<file path="src/rtl/musb_memory_arbiter.sv">
// Purpose: shares one memory slave port between the LSU instruction (I) and data (D) ports.
// Latency: 1 IDLE + N BUSY + 1 RELEASE cycles per transfer; the response is passed through in the slave's ready/error cycle.
// Backpressure: the losing port's enable simply stays pending; a stuck slave is cut off by the timeout with an error.
module musb_memory_arbiter #(
    parameter int ROUND_ROBIN    = 0,
    parameter int TIMEOUT_CYCLES = 255
) (
    input  logic        clk,
    input  logic        rst_n,
    // instruction port
    input  logic [31:0] i_address,
    input  logic [3:0]  i_wr,
    input  logic        i_enable,
    output logic [31:0] i_data_o,
    output logic        i_ready,
    output logic        i_error,
    // data port
    input  logic [31:0] d_address,
    input  logic [31:0] d_data_i,
    input  logic [3:0]  d_wr,
    input  logic        d_enable,
    output logic [31:0] d_data_o,
    output logic        d_ready,
    output logic        d_error,
    // memory slave port
    output logic [31:0] mem_address,
    output logic [31:0] mem_data_o,
    output logic [3:0]  mem_wr,
    output logic        mem_enable,
    input  logic [31:0] mem_data_i,
    input  logic        mem_ready,
    input  logic        mem_error,
    // status
    output logic        arb_busy
);

    typedef enum logic [1:0] {
        ST_IDLE    = 2'd0,
        ST_BUSY    = 2'd1,
        ST_RELEASE = 2'd2
    } state_t;

    typedef enum logic {
        GNT_I = 1'b0,
        GNT_D = 1'b1
    } grant_t;

    // Last BUSY cycle index before a forced error; the counter is 8 bits wide.
    localparam int            TO_LAST_I = (TIMEOUT_CYCLES > 0) ? (TIMEOUT_CYCLES - 1) : 0;
    localparam logic [7:0]    TO_LAST   = 8'(TO_LAST_I);
    localparam logic          TO_EN     = (TIMEOUT_CYCLES != 0);
    localparam logic          RR_EN     = (ROUND_ROBIN != 0);

    state_t     state;
    grant_t     grant;
    grant_t     last_grant;
    logic [7:0] tmo_cnt;

    logic       in_busy;
    logic       timeout_hit;
    logic       resp_err;
    logic       resp_rdy;
    grant_t     next_grant;

    // Response qualification: error (slave or timeout) beats ready.
    always_comb begin
        in_busy     = (state == ST_BUSY);
        timeout_hit = TO_EN && in_busy && !mem_ready && !mem_error && (tmo_cnt == TO_LAST);
        resp_err    = in_busy && (mem_error || timeout_hit);
        resp_rdy    = in_busy && mem_ready && !mem_error;
    end

    // Arbitration: single requester wins; on a tie D wins, or the port not served last in round-robin mode.
    always_comb begin
        next_grant = GNT_I;
        if (i_enable && d_enable) begin
            if (RR_EN) begin
                next_grant = (last_grant == GNT_I) ? GNT_D : GNT_I;
            end else begin
                next_grant = GNT_D;
            end
        end else if (d_enable) begin
            next_grant = GNT_D;
        end else begin
            next_grant = GNT_I;
        end
    end

    // Transfer sequencer: IDLE -> BUSY -> RELEASE -> IDLE, with BUSY-cycle timeout counter.
    always_ff @(posedge clk or negedge rst_n) begin
        if (!rst_n) begin
            state      <= ST_IDLE;
            grant      <= GNT_I;
            last_grant <= GNT_I;
            tmo_cnt    <= 8'd0;
        end else begin
            case (state)
                ST_IDLE: begin
                    tmo_cnt <= 8'd0;
                    if (i_enable || d_enable) begin
                        grant <= next_grant;
                        state <= ST_BUSY;
                    end
                end
                ST_BUSY: begin
                    if (mem_error) begin
                        state <= ST_RELEASE;
                    end else if (mem_ready) begin
                        // Only successful transfers count toward round-robin fairness.
                        last_grant <= grant;
                        state      <= ST_RELEASE;
                    end else if (timeout_hit) begin
                        state <= ST_RELEASE;
                    end else begin
                        tmo_cnt <= tmo_cnt + 8'd1;
                    end
                end
                ST_RELEASE: begin
                    // One dead cycle so master and slave can both drop their handshake lines.
                    tmo_cnt <= 8'd0;
                    state   <= ST_IDLE;
                end
                default: begin
                    tmo_cnt <= 8'd0;
                    state   <= ST_IDLE;
                end
            endcase
        end
    end

    // Slave-side request mux; everything is held at zero outside BUSY.
    always_comb begin
        mem_enable  = in_busy;
        mem_address = 32'd0;
        mem_data_o  = 32'd0;
        mem_wr      = 4'd0;
        if (in_busy) begin
            if (grant == GNT_D) begin
                mem_address = d_address;
                mem_data_o  = d_data_i;
                mem_wr      = d_wr;
            end else begin
                mem_address = i_address;
                mem_wr      = i_wr;
            end
        end
    end

    // Master-side responses go only to the granted port; read data is a plain passthrough.
    always_comb begin
        i_data_o = mem_data_i;
        d_data_o = mem_data_i;
        i_ready  = resp_rdy && (grant == GNT_I);
        i_error  = resp_err && (grant == GNT_I);
        d_ready  = resp_rdy && (grant == GNT_D);
        d_error  = resp_err && (grant == GNT_D);
        arb_busy = (state != ST_IDLE);
    end

endmodule
</file>
<file path="config.mk">
export PLATFORM = asap7
export DESIGN_NAME = musb_memory_arbiter
export DESIGN_NICKNAME = d
export VERILOG_FILES = /design/src/rtl/musb_memory_arbiter.sv
export SDC_FILE = /design/constraint.sdc
export NUM_CORES = 1
export LEC_CHECK = 0
export BUFFER_PORTS_ARGS = -buffer_cell BUFx4_ASAP7_75t_R
export CAP_MARGIN = 20
export CORE_AREA = 1 1 10.4 10.6
export CORNER = BC
export DETAILED_ROUTE_END_ITERATION = 8
export DIE_AREA = 0 0 11.4 11.6
export PLACE_DENSITY = 0.87
export SLEW_MARGIN = 20
export SYNTH_ARGS = -nofsm -noshare
export SYNTH_HDL_FRONTEND = slang
export SYNTH_SLANG_ARGS = --single-unit
</file>
<file path="constraint.sdc">
# times in ps, capacitances in fF
create_clock -name clk -period 180 [get_ports clk]
set_input_delay 18 -clock clk [delete_from_list [all_inputs] [get_ports clk]]
set_output_delay 18 -clock clk [all_outputs]
set_load 2 [all_outputs]
</file>
Word level (Yosys, flattened, before mapping)

Cells that the tools add are included.

Bits in registers: 11
Input port bits: 142

Add/subtract/negate cells: 1
Eq/ne operators: 7
Mux-type cells: 17
Bitwise operators: 1
Reduce and logical (&&, ||, !) cells: 20

Operators by type and width:

| cell                                                                  | number |
|---|---|
| 32-bit 2-to-1 mux                                                     | 4 |
| 8-bit 2-to-1 mux                                                      | 4 |
| 1-bit logical AND                                                     | 11 |
| 8-bit by 1-bit adder with 8-bit output, second input constant         | 1 |
| 8-bit equality test, second input constant                            | 1 |
| 2-bit 2-to-1 mux                                                      | 4 |
| 4-bit 2-to-1 mux                                                      | 2 |
| 2-bit != test, second input constant                                  | 4 |
| 4-bit by 1-bit != test with 1-bit output, second input constant       | 1 |
| 2-bit case mux with 2 select lines                                    | 1 |
| 2-bit AND reduction                                                   | 2 |
| 3-bit AND reduction                                                   | 1 |
| 2-bit by 1-bit equality test with 1-bit output, second input constant | 1 |
| 1-bit zero test                                                       | 2 |
| 2-bit zero test                                                       | 1 |
| 1-bit logical OR                                                      | 2 |
| 1-bit 2-to-1 mux                                                      | 2 |
| 2-bit nonzero test                                                    | 1 |
| 1-bit NOT                                                             | 1 |

Longest topological paths before layout

Gate-level depths: netlist of the first run.

Word-level depth: 8
Gate-level depth with buffers: 6

Worst setup path before layout of the first run

Ideal clock, no wire load.

Kind: flip-flop to flip-flop
Start: register tmo_cnt[1]
End: register tmo_cnt[7]
Setup time: 14.6 ps
Arrival time: 169.5 ps
Data required time: 165.4 ps
Path slack: -4.1 ps
Cell stages (with the launch flop): 5
Period minus slack after synthesis: 184.1 ps
Cell sequence: DFFASRHQNx1 > OR5x2 > OR5x1 > XOR2x2 > AND2x4

Word-level cells in the longest chain between the ends: 5
Elaborated cells on any way between the ends: 9
Those cells by class: 1 x add/sub; 2 x eq/ne; 4 x mux; 2 x reduce/logical

Ends and longest elaborated chain:

| what                                   | RTL line | RTL |
|---|---|---|
| start: declaration                     | 57       | `logic [7:0] tmo_cnt;` |
| start signal: assignment               | 115      | `tmo_cnt <= tmo_cnt + 8'd1;` |
| 8-bit by 1-bit adder with 8-bit output | 115      |  |
| 8-bit 2-to-1 mux                       | 112      | `end else if (timeout_hit) begin` |
| 8-bit 2-to-1 mux                       | 108      | `end else if (mem_ready) begin` |
| 8-bit 2-to-1 mux                       | 106      | `if (mem_error) begin` |
| 8-bit 2-to-1 mux                       | 97       | `case (state)` |

Parallel ways exist; a longest one is shown, timed or not. The select of a mux whose other input is x is not followed.
A chain may end at the register's enable or synchronous reset.

Worst setup path in the final report of the first run

Start: register grant
End: output port mem_wr[2]

Word-level cells in the longest chain between the ends: 2

Ends and longest elaborated chain:

| what                     | RTL line | RTL |
|---|---|---|
| start: declaration       | 55       | `grant_t grant;` |
| start signal: assignment | 101      | `grant <= next_grant;` |
| 4-bit 2-to-1 mux         | 138      | `if (grant == GNT_D) begin` |
| 4-bit 2-to-1 mux         | 137      | `if (in_busy) begin` |
| end: declaration         | 28       | `output logic [3:0] mem_wr,` |

Every way passes these cells.

==> results of run 1 <==
-- layer usage --
metal | track usage | wire [um] | up-vias
M7 | 0 | 0 | -
M2 | 0.1615 | 305 | 1298
M1 | - | - | 1106
M3 | 0.1605 | 396 | 264
M6 | 0.006564 | 5 | 0
M4 | 0.04818 | 142 | 119
M5 | 0.03863 | 88 | 38
-- synth_stat cells --
library cell,instances
NOR2x1,4
AO32x1,1
XOR2x2,1
AO21x1,37
BUFx2,80
AND2x2,105
DFFASRHQNx1,11
OR2x4,1
TIEHIx1,1
OR2x2,1
OR4x2,1
NOR3x1,1
INVx1,8
OR3x4,1
AND4x2,1
NAND2x1,8
AND2x4,1
OR5x2,1
AND5x1,1
OR3x1,2
OR5x1,1
OA211x2,2
AND3x1,10
-- final cells by class --
cell class / instances / area [sq um] / area share
clock buffers: 4 / 0.2916 / 0.006122
inverters: 8 / 0.3937 / 0.008264
multi-input cells: 180 / 17.22 / 0.3615
flip-flops and latches: 11 / 4.170 / 0.08754
well taps: 70 / 2.041 / 0.04285
tie cells: 11 / 0.4811 / 0.01010
repair buffers: 214 / 23.04 / 0.4836
-- worst max-delay path, stage by stage, from the launching register on --
cell	delay [ps]
DFFASRHQNx1	47
INVx1	13
BUFx6f	21
AO21x1	24
AND2x2	14
BUFx4	19
-- registers in the layout, indices dropped and copies added, names as in the netlist --
name / count
grant: 1
state: 2
tmo_cnt: 8
-- repair_timing --
item	in CTS	in global routing
pin swaps	6	11
resized for setup	35	37
hold buffers	2	0
cloned	6	0
endpoints found under the hold margin	11	0
setup endpoints to repair	73	73
setup buffers	7	0
-- path summary, 6_finish.rpt --
| path | startpoint | slack (ps) | cells after the start | endpoint |
|---|---|---|---|---|
| max | grant | -19 | 5 | mem_wr[2] |
| min | d_enable | 10 | 2 | grant |
| max reg2reg | tmo_cnt[1] | 4 | 4 | tmo_cnt[7] |
| min reg2reg | tmo_cnt[6] | 52 | 2 | tmo_cnt[6] |
| max in group asynchronous | rst_n | 155 | 3 | tmo_cnt[6] |
| min in group asynchronous | rst_n | 14 | 3 | tmo_cnt[3] |
-- power groups by stage --
stage                     Clock (mW)  Sequential (mW)  Combinational, mW
after floorplan                    0            0.105              0.844
after global placement             0           0.0999               1.33
after detailed placement           0            0.100               1.34
after CTS                     0.0618           0.0996               1.52
after global routing          0.0654            0.102               1.65
final                         0.0619            0.100               1.59
-- cells by family (layout without fill, tap and decap cells) --
group / Yosys count / after routing / synth area share
flops: 11 / 11 / 0.1564
other cells: 1 / 11 / 0.001640
buf+inv: 88 / 226 / 0.2318
simple gates: 139 / 139 / 0.4697
xor+xnor: 1 / 1 / 0.006014
compound gates: 40 / 40 / 0.1345
-- through the flow --
stage	worst slack [ps]	instances	total power, mW	setup TNS [ps]
floorplan	0.2640	290	0.9490	0
global placement	10.30	479	1.433	0
detailed placement	8.509	479	1.444	0
CTS	-16.04	498	1.680	-932.6
global route	-24.53	498	1.817	-1358
finish	-19.17	498	1.748	-935.6
==> key figures, run 1 <==
Status
  – Status: finished, violations left
  – Failing checks: negative setup slack

Placement
  – DP HPWL: 760.3 um
  – # port buffers: about 180
  – GPL Wtd Cong: 0.5660
  – Placement Cell Area: around 44 sq um

Worst hold path
  – Hold Crit Class: primary input to flop

Worst setup path
  – Worst EP required: 162 ps
  – CP arrival: 181 ps
  – Critical path class: flop to primary output
  – Critical Path Start Type: flop
  – Worst-path fanout max: 37
  – CP Capture Type: primary output

Route
  – Vias: 2825
  – 1st-iter DRT viols: 31
  – Vias per Instance: 5.673
  – Detailed-route DRC error count: 0
  – Drt total wl: 938 um
  – Routed wire length per instance: 1.884 um
  – DRT antenna net count: 0
  – Drt pass-1 iters: 4

CTS
  – CTS Buf Count: 3
  – Longest Clk Path Bufs: 2
  – # clock sinks: 11
  – Clk root buf: BUFx2
  – Clock Latency Late Sink: 30 ps
  – CTS tree: done
  – H-tree level count: 1
  – Clk slew on worst S/H paths: 16 ps

STA
  – Tmin final: about 200 ps
  – F_max: 5.021 GHz
  – Slew headroom: 0.8396
  – Final setup viols: 72
  – Tcrit/Tclk final: 1.107
  – Clock Skews: around 1.7 ps
  – Worst-Margin Slew: 51.33 ps
  – Final hold slack: 9.747 ps
  – Fin. Hold Viols: 0
  – Max Slew Vio Count: 0
  – Final setup margin: -19.17 ps
  – RSZ-0062 raised after global routing: yes

Die
  – Core box area: 88.28 sq um
  – Starting density of the core: 0.3021
  – Io pins: 280
  – Num rows: 35
  – Die H: 11.60 um
  – Die area: 132.2 sq um
  – Die extent in x: 11.40 um

Pwr
  – Flop pwr share: 0.057
  – Lkg Pwr: 36.37 nW
  – Net Switching: between 0.6 and 0.7 mW
  – Int Power: 1.097 mW
  – Switching Fraction: 0.3725
  – Cell Pwr Density: 36690 nW/um^2
  – Combinational group share of total power: 0.907
  – Clock power share: 0.035
  – Worst ir drop on vdd: 0.008836 V

Finish
  – Final layout net count: 571
  – Area Overhead vs Synth: 78.62%
  – Final Cell Area: 47.63 sq um
  – Most common cell after layout, fill and taps aside: BUFx4
  – Fillers: 441
  – Ant diodes: 0
  – Share of layout cells above drive strength 1: 0.7874
  – Post-Route Utilization: 0.5396
  – Commonest non-fill, non-tap cells in the layout: BUFx4 (165), AND2x2 (90), AO21x1 (37)

Global route
  – First-pass GRT wire length: between 1000 and 1500 um
  – Vias in the first global route: 2932
  – GRT Total Usage: 0.08392
  – Largest net degree at the start of global routing: 38
  – Total congestion overflow: 0

Synth
  – Synth warn: 1
  – Synthesized area: 26.67 sq um
  – Synth top area share: 0.3445
  – Largest area contributor in the netlist: AND2x2
  – Post-synthesis register bit count: 11
  – Seq/Total Area, Yosys: 0.1564
  – Yosys cell types: 23
  – Synth Instances: 280
  – Largest cells by area after synthesis: AND2x2 (34%), BUFx2 (22%), DFFASRHQNx1 (16%)
  – Syn avg cell area: 0.09524 sq um

Run
  – Number of max-cap violations: 0
(Power assumes the default switching activity.)
==> run 2: changes to the inputs <==
- BUFFER_PORTS_ARGS: -buffer_cell BUFx4_ASAP7_75t_R -> not set
- CORE_AREA: 1 1 10.4 10.6 -> 1 1 8.7 8.9
- DIE_AREA: 0 0 11.4 11.6 -> 0 0 9.7 9.9
- DONT_BUFFER_PORTS: not set -> 1
- PLACE_DENSITY: 0.87 -> 0.73
==> run 2 against run 1 <==
The flow still finishes with violations (negative setup slack). Highest routed layer unchanged. Utilization is 2.6 points lower. Worst hold slack got worse by 4.5 ps. Global-route usage increased by 0.26 points.
==> key figures, run 2 (synthesized netlist as in run 1, its figures left out) <==
Worst setup path
  – CP delay by family, top: flip-flops
  – Critical Path Start Type: flop
  – Crit path launch: grant
  – Worst path bufs/invs: 2
  – Worst-path fanout max: 18
  – Max incr delay on CP: roughly 46 ps
  – Worst R2R End: tmo_cnt[7]
  – Crit path to: mem_address[23]
  – Critical Path, Cell by Cell: BUFx6f, BUFx12f, AND2x4, AO21x1, AND2x4
  – Most frequent CP cell: AND2x4
  – CP Capture Type: primary output
  – CP arrival: 170 ps
  – Worst EP required: 162 ps
  – Critical path class: flop to primary output
  – Slowest cell on crit path: DFFASRHQNx1
  – Stages on worst setup path: 5
  – Worst R2R Setup Slack: -5 ps
  – RR Startpoint: tmo_cnt[2]
  – Reg2reg path depth: 5

STA
  – F_max: 5.330 GHz
  – Max Slew Vio Count: 0
  – Worst-Margin Slew: 59.79 ps
  – Final hold slack: approximately 5.3 ps
  – Tmin final: 187.6 ps
  – Slew headroom: 0.8132
  – Fin. Hold Viols: 0
  – Clock Skews: 1.611 ps
  – Tcrit/Tclk final: 1.042
  – Final setup margin: -7.608 ps
  – Final setup viols: 39
  – RSZ-0062 raised after global routing: yes

CTS
  – Clk slew on worst S/H paths: 14 ps
  – H-tree level count: 1
  – Longest Clk Path Bufs: 2
  – CTS Buf Count: 3
  – CTS tree: done
  – Clk root buf: BUFx2
  – Clock Latency Late Sink: 29 ps
  – # clock sinks: 11

Pwr
  – Int Power: 0.7745 mW
  – Clock power share: 0.042
  – Worst ir drop on vdd: 0.008053 V
  – Combinational group share of total power: 0.887
  – Lkg Pwr: 22.69 nW
  – Switching Fraction: 0.4428
  – Cell Pwr Density: 46710 nW/um^2
  – Net Switching: 0.6155 mW
  – Flop pwr share: 0.071

Die
  – Io pins: 280
  – Die extent in x: 9.700 um
  – Core box area: 57.97 sq um
  – Die area: 96.03 sq um
  – Die H: 9.900 um
  – Num rows: 28
  – Starting density of the core: 0.4600

Finish
  – Commonest non-fill, non-tap cells in the layout: AND2x2 (72), AO21x1 (37), AND2x4 (34)
  – Largest regs: tmo_cnt (8), state (2), grant (1)
  – Fillers: about 300
  – Most common cell after layout, fill and taps aside: AND2x2
  – Area Overhead vs Synth: 11.59%
  – Share of layout cells above drive strength 1: 0.6414
  – FF/Latch Area: 4.170 sq um
  – Multi-input gate area: 18.39 sq um
  – Max FFs per register: 8
  – Ant diodes: 0
  – Final layout net count: 394
  – Post-Route Utilization: 0.5133
  – Largest Register: tmo_cnt

Placement
  – # port buffers: 0
  – GPL Wtd Cong: 0.5744
  – DP HPWL: 612.8 um

Route
  – DR WL M3: approximately 360 um
  – Drt pass-1 iters: 3
  – Vias: 2230
  – 1st-iter DRT viols: 13
  – Detailed-route DRC error count: 0
  – DRT antenna net count: 0
  – Top routing layer in use: M6
  – Drt total wl: 830 um
  – M2 WL: 243 um
  – DR WL M4: 130 um
  – Routed wire length per instance: roughly 2.7 um
  – Vias per Instance: 7.264

Status
  – Status: finished, violations left
  – Failing checks: negative setup slack

Run
  – Number of max-cap violations: 0

Global route
  – GRT Total Usage: 0.08648
  – Largest net degree at the start of global routing: 48
  – Total congestion overflow: 0
  – Vias in the first global route: roughly 2000
  – First-pass GRT wire length: ~1100 um

Worst hold path
  – Hold Crit Class: primary input to flop
run 2: cell types whose count changed in the layout (fill, tap and decap cells not counted), sizes merged:
cell / change
BUF: -177
run 2: what timing repair did:
action / CTS / global route
pin swaps: 5 / 24
hold endpoints to repair: 13 / 0
setup buffers: 8 / 3
cloned: 1 / 8
gates resized for setup: 8 / 60
endpoints found under the setup margin: 73 / 74
hold buffers: 7 / 0
run 2: layout make-up:
cell class                 instances  area share
timing repair buffer              37      0.1475
inverter                           8     0.01372
tie                               11     0.01617
tap                               56     0.05488
sequential                        11      0.1401
clock buffer                       4    0.009799
multi-input combinational        180      0.6178
run 2: worst min-delay path by stage:
| stage | start | endpoint | slack, ps | cells past startpoint |
|---|---|---|---|---|
| global placement | rst_n | tmo_cnt[0] | 1 | 0 |
| CTS | mem_ready | tmo_cnt[1] | 4 | 3 |
| global route | d_enable | grant | 4 | 2 |
| finish | d_enable | grant | 5 | 2 |
| floorplan | rst_n | grant | 1 | 0 |
| detailed placement | rst_n | tmo_cnt[0] | 1 | 0 |
run 2: power groups by stage:
stage                     registers, mW  logic, mW  clock network (mW)
after global routing             0.0998       1.27              0.0630
final                            0.0989       1.23              0.0588
after CTS                        0.0983      0.927              0.0604
after detailed placement          0.105      0.867                   0
after global placement            0.105      0.862                   0
after floorplan                   0.105      0.844                   0
run 2: worst reg2reg max path, stage by stage (launching register included):
cell,delay [ps]
DFFASRHQNx1,43
BUFx3,16
OR5x2,38
OR5x1,34
XOR2x2,27
AND2x4,13
run 2: routing by layer:
layer | vias to the layer above | GRT usage
M7 | - | 0
M6 | 0 | 0.009921
M5 | 27 | 0.05321
M4 | 167 | 0.06201
M3 | 246 | 0.1578
M2 | 1038 | 0.1507
M1 | 752 | -
run 2: stage by stage:
step / setup slack (ps) / std cells / TNS [ps] / total power, mW / cell area (sq um)
floorplan: 0.2640 / 290 / 0 / 0.9490 / 27.10
global placement: 7.858 / 276 / 0 / 0.9665 / 24.01
detailed placement: 5.246 / 276 / 0 / 0.9721 / 24.01
CTS: -5.517 / 296 / -41.38 / 1.086 / 25.92
global route: -8.545 / 307 / -287.4 / 1.435 / 29.76
finish: -7.608 / 307 / -113.2 / 1.390 / 29.76
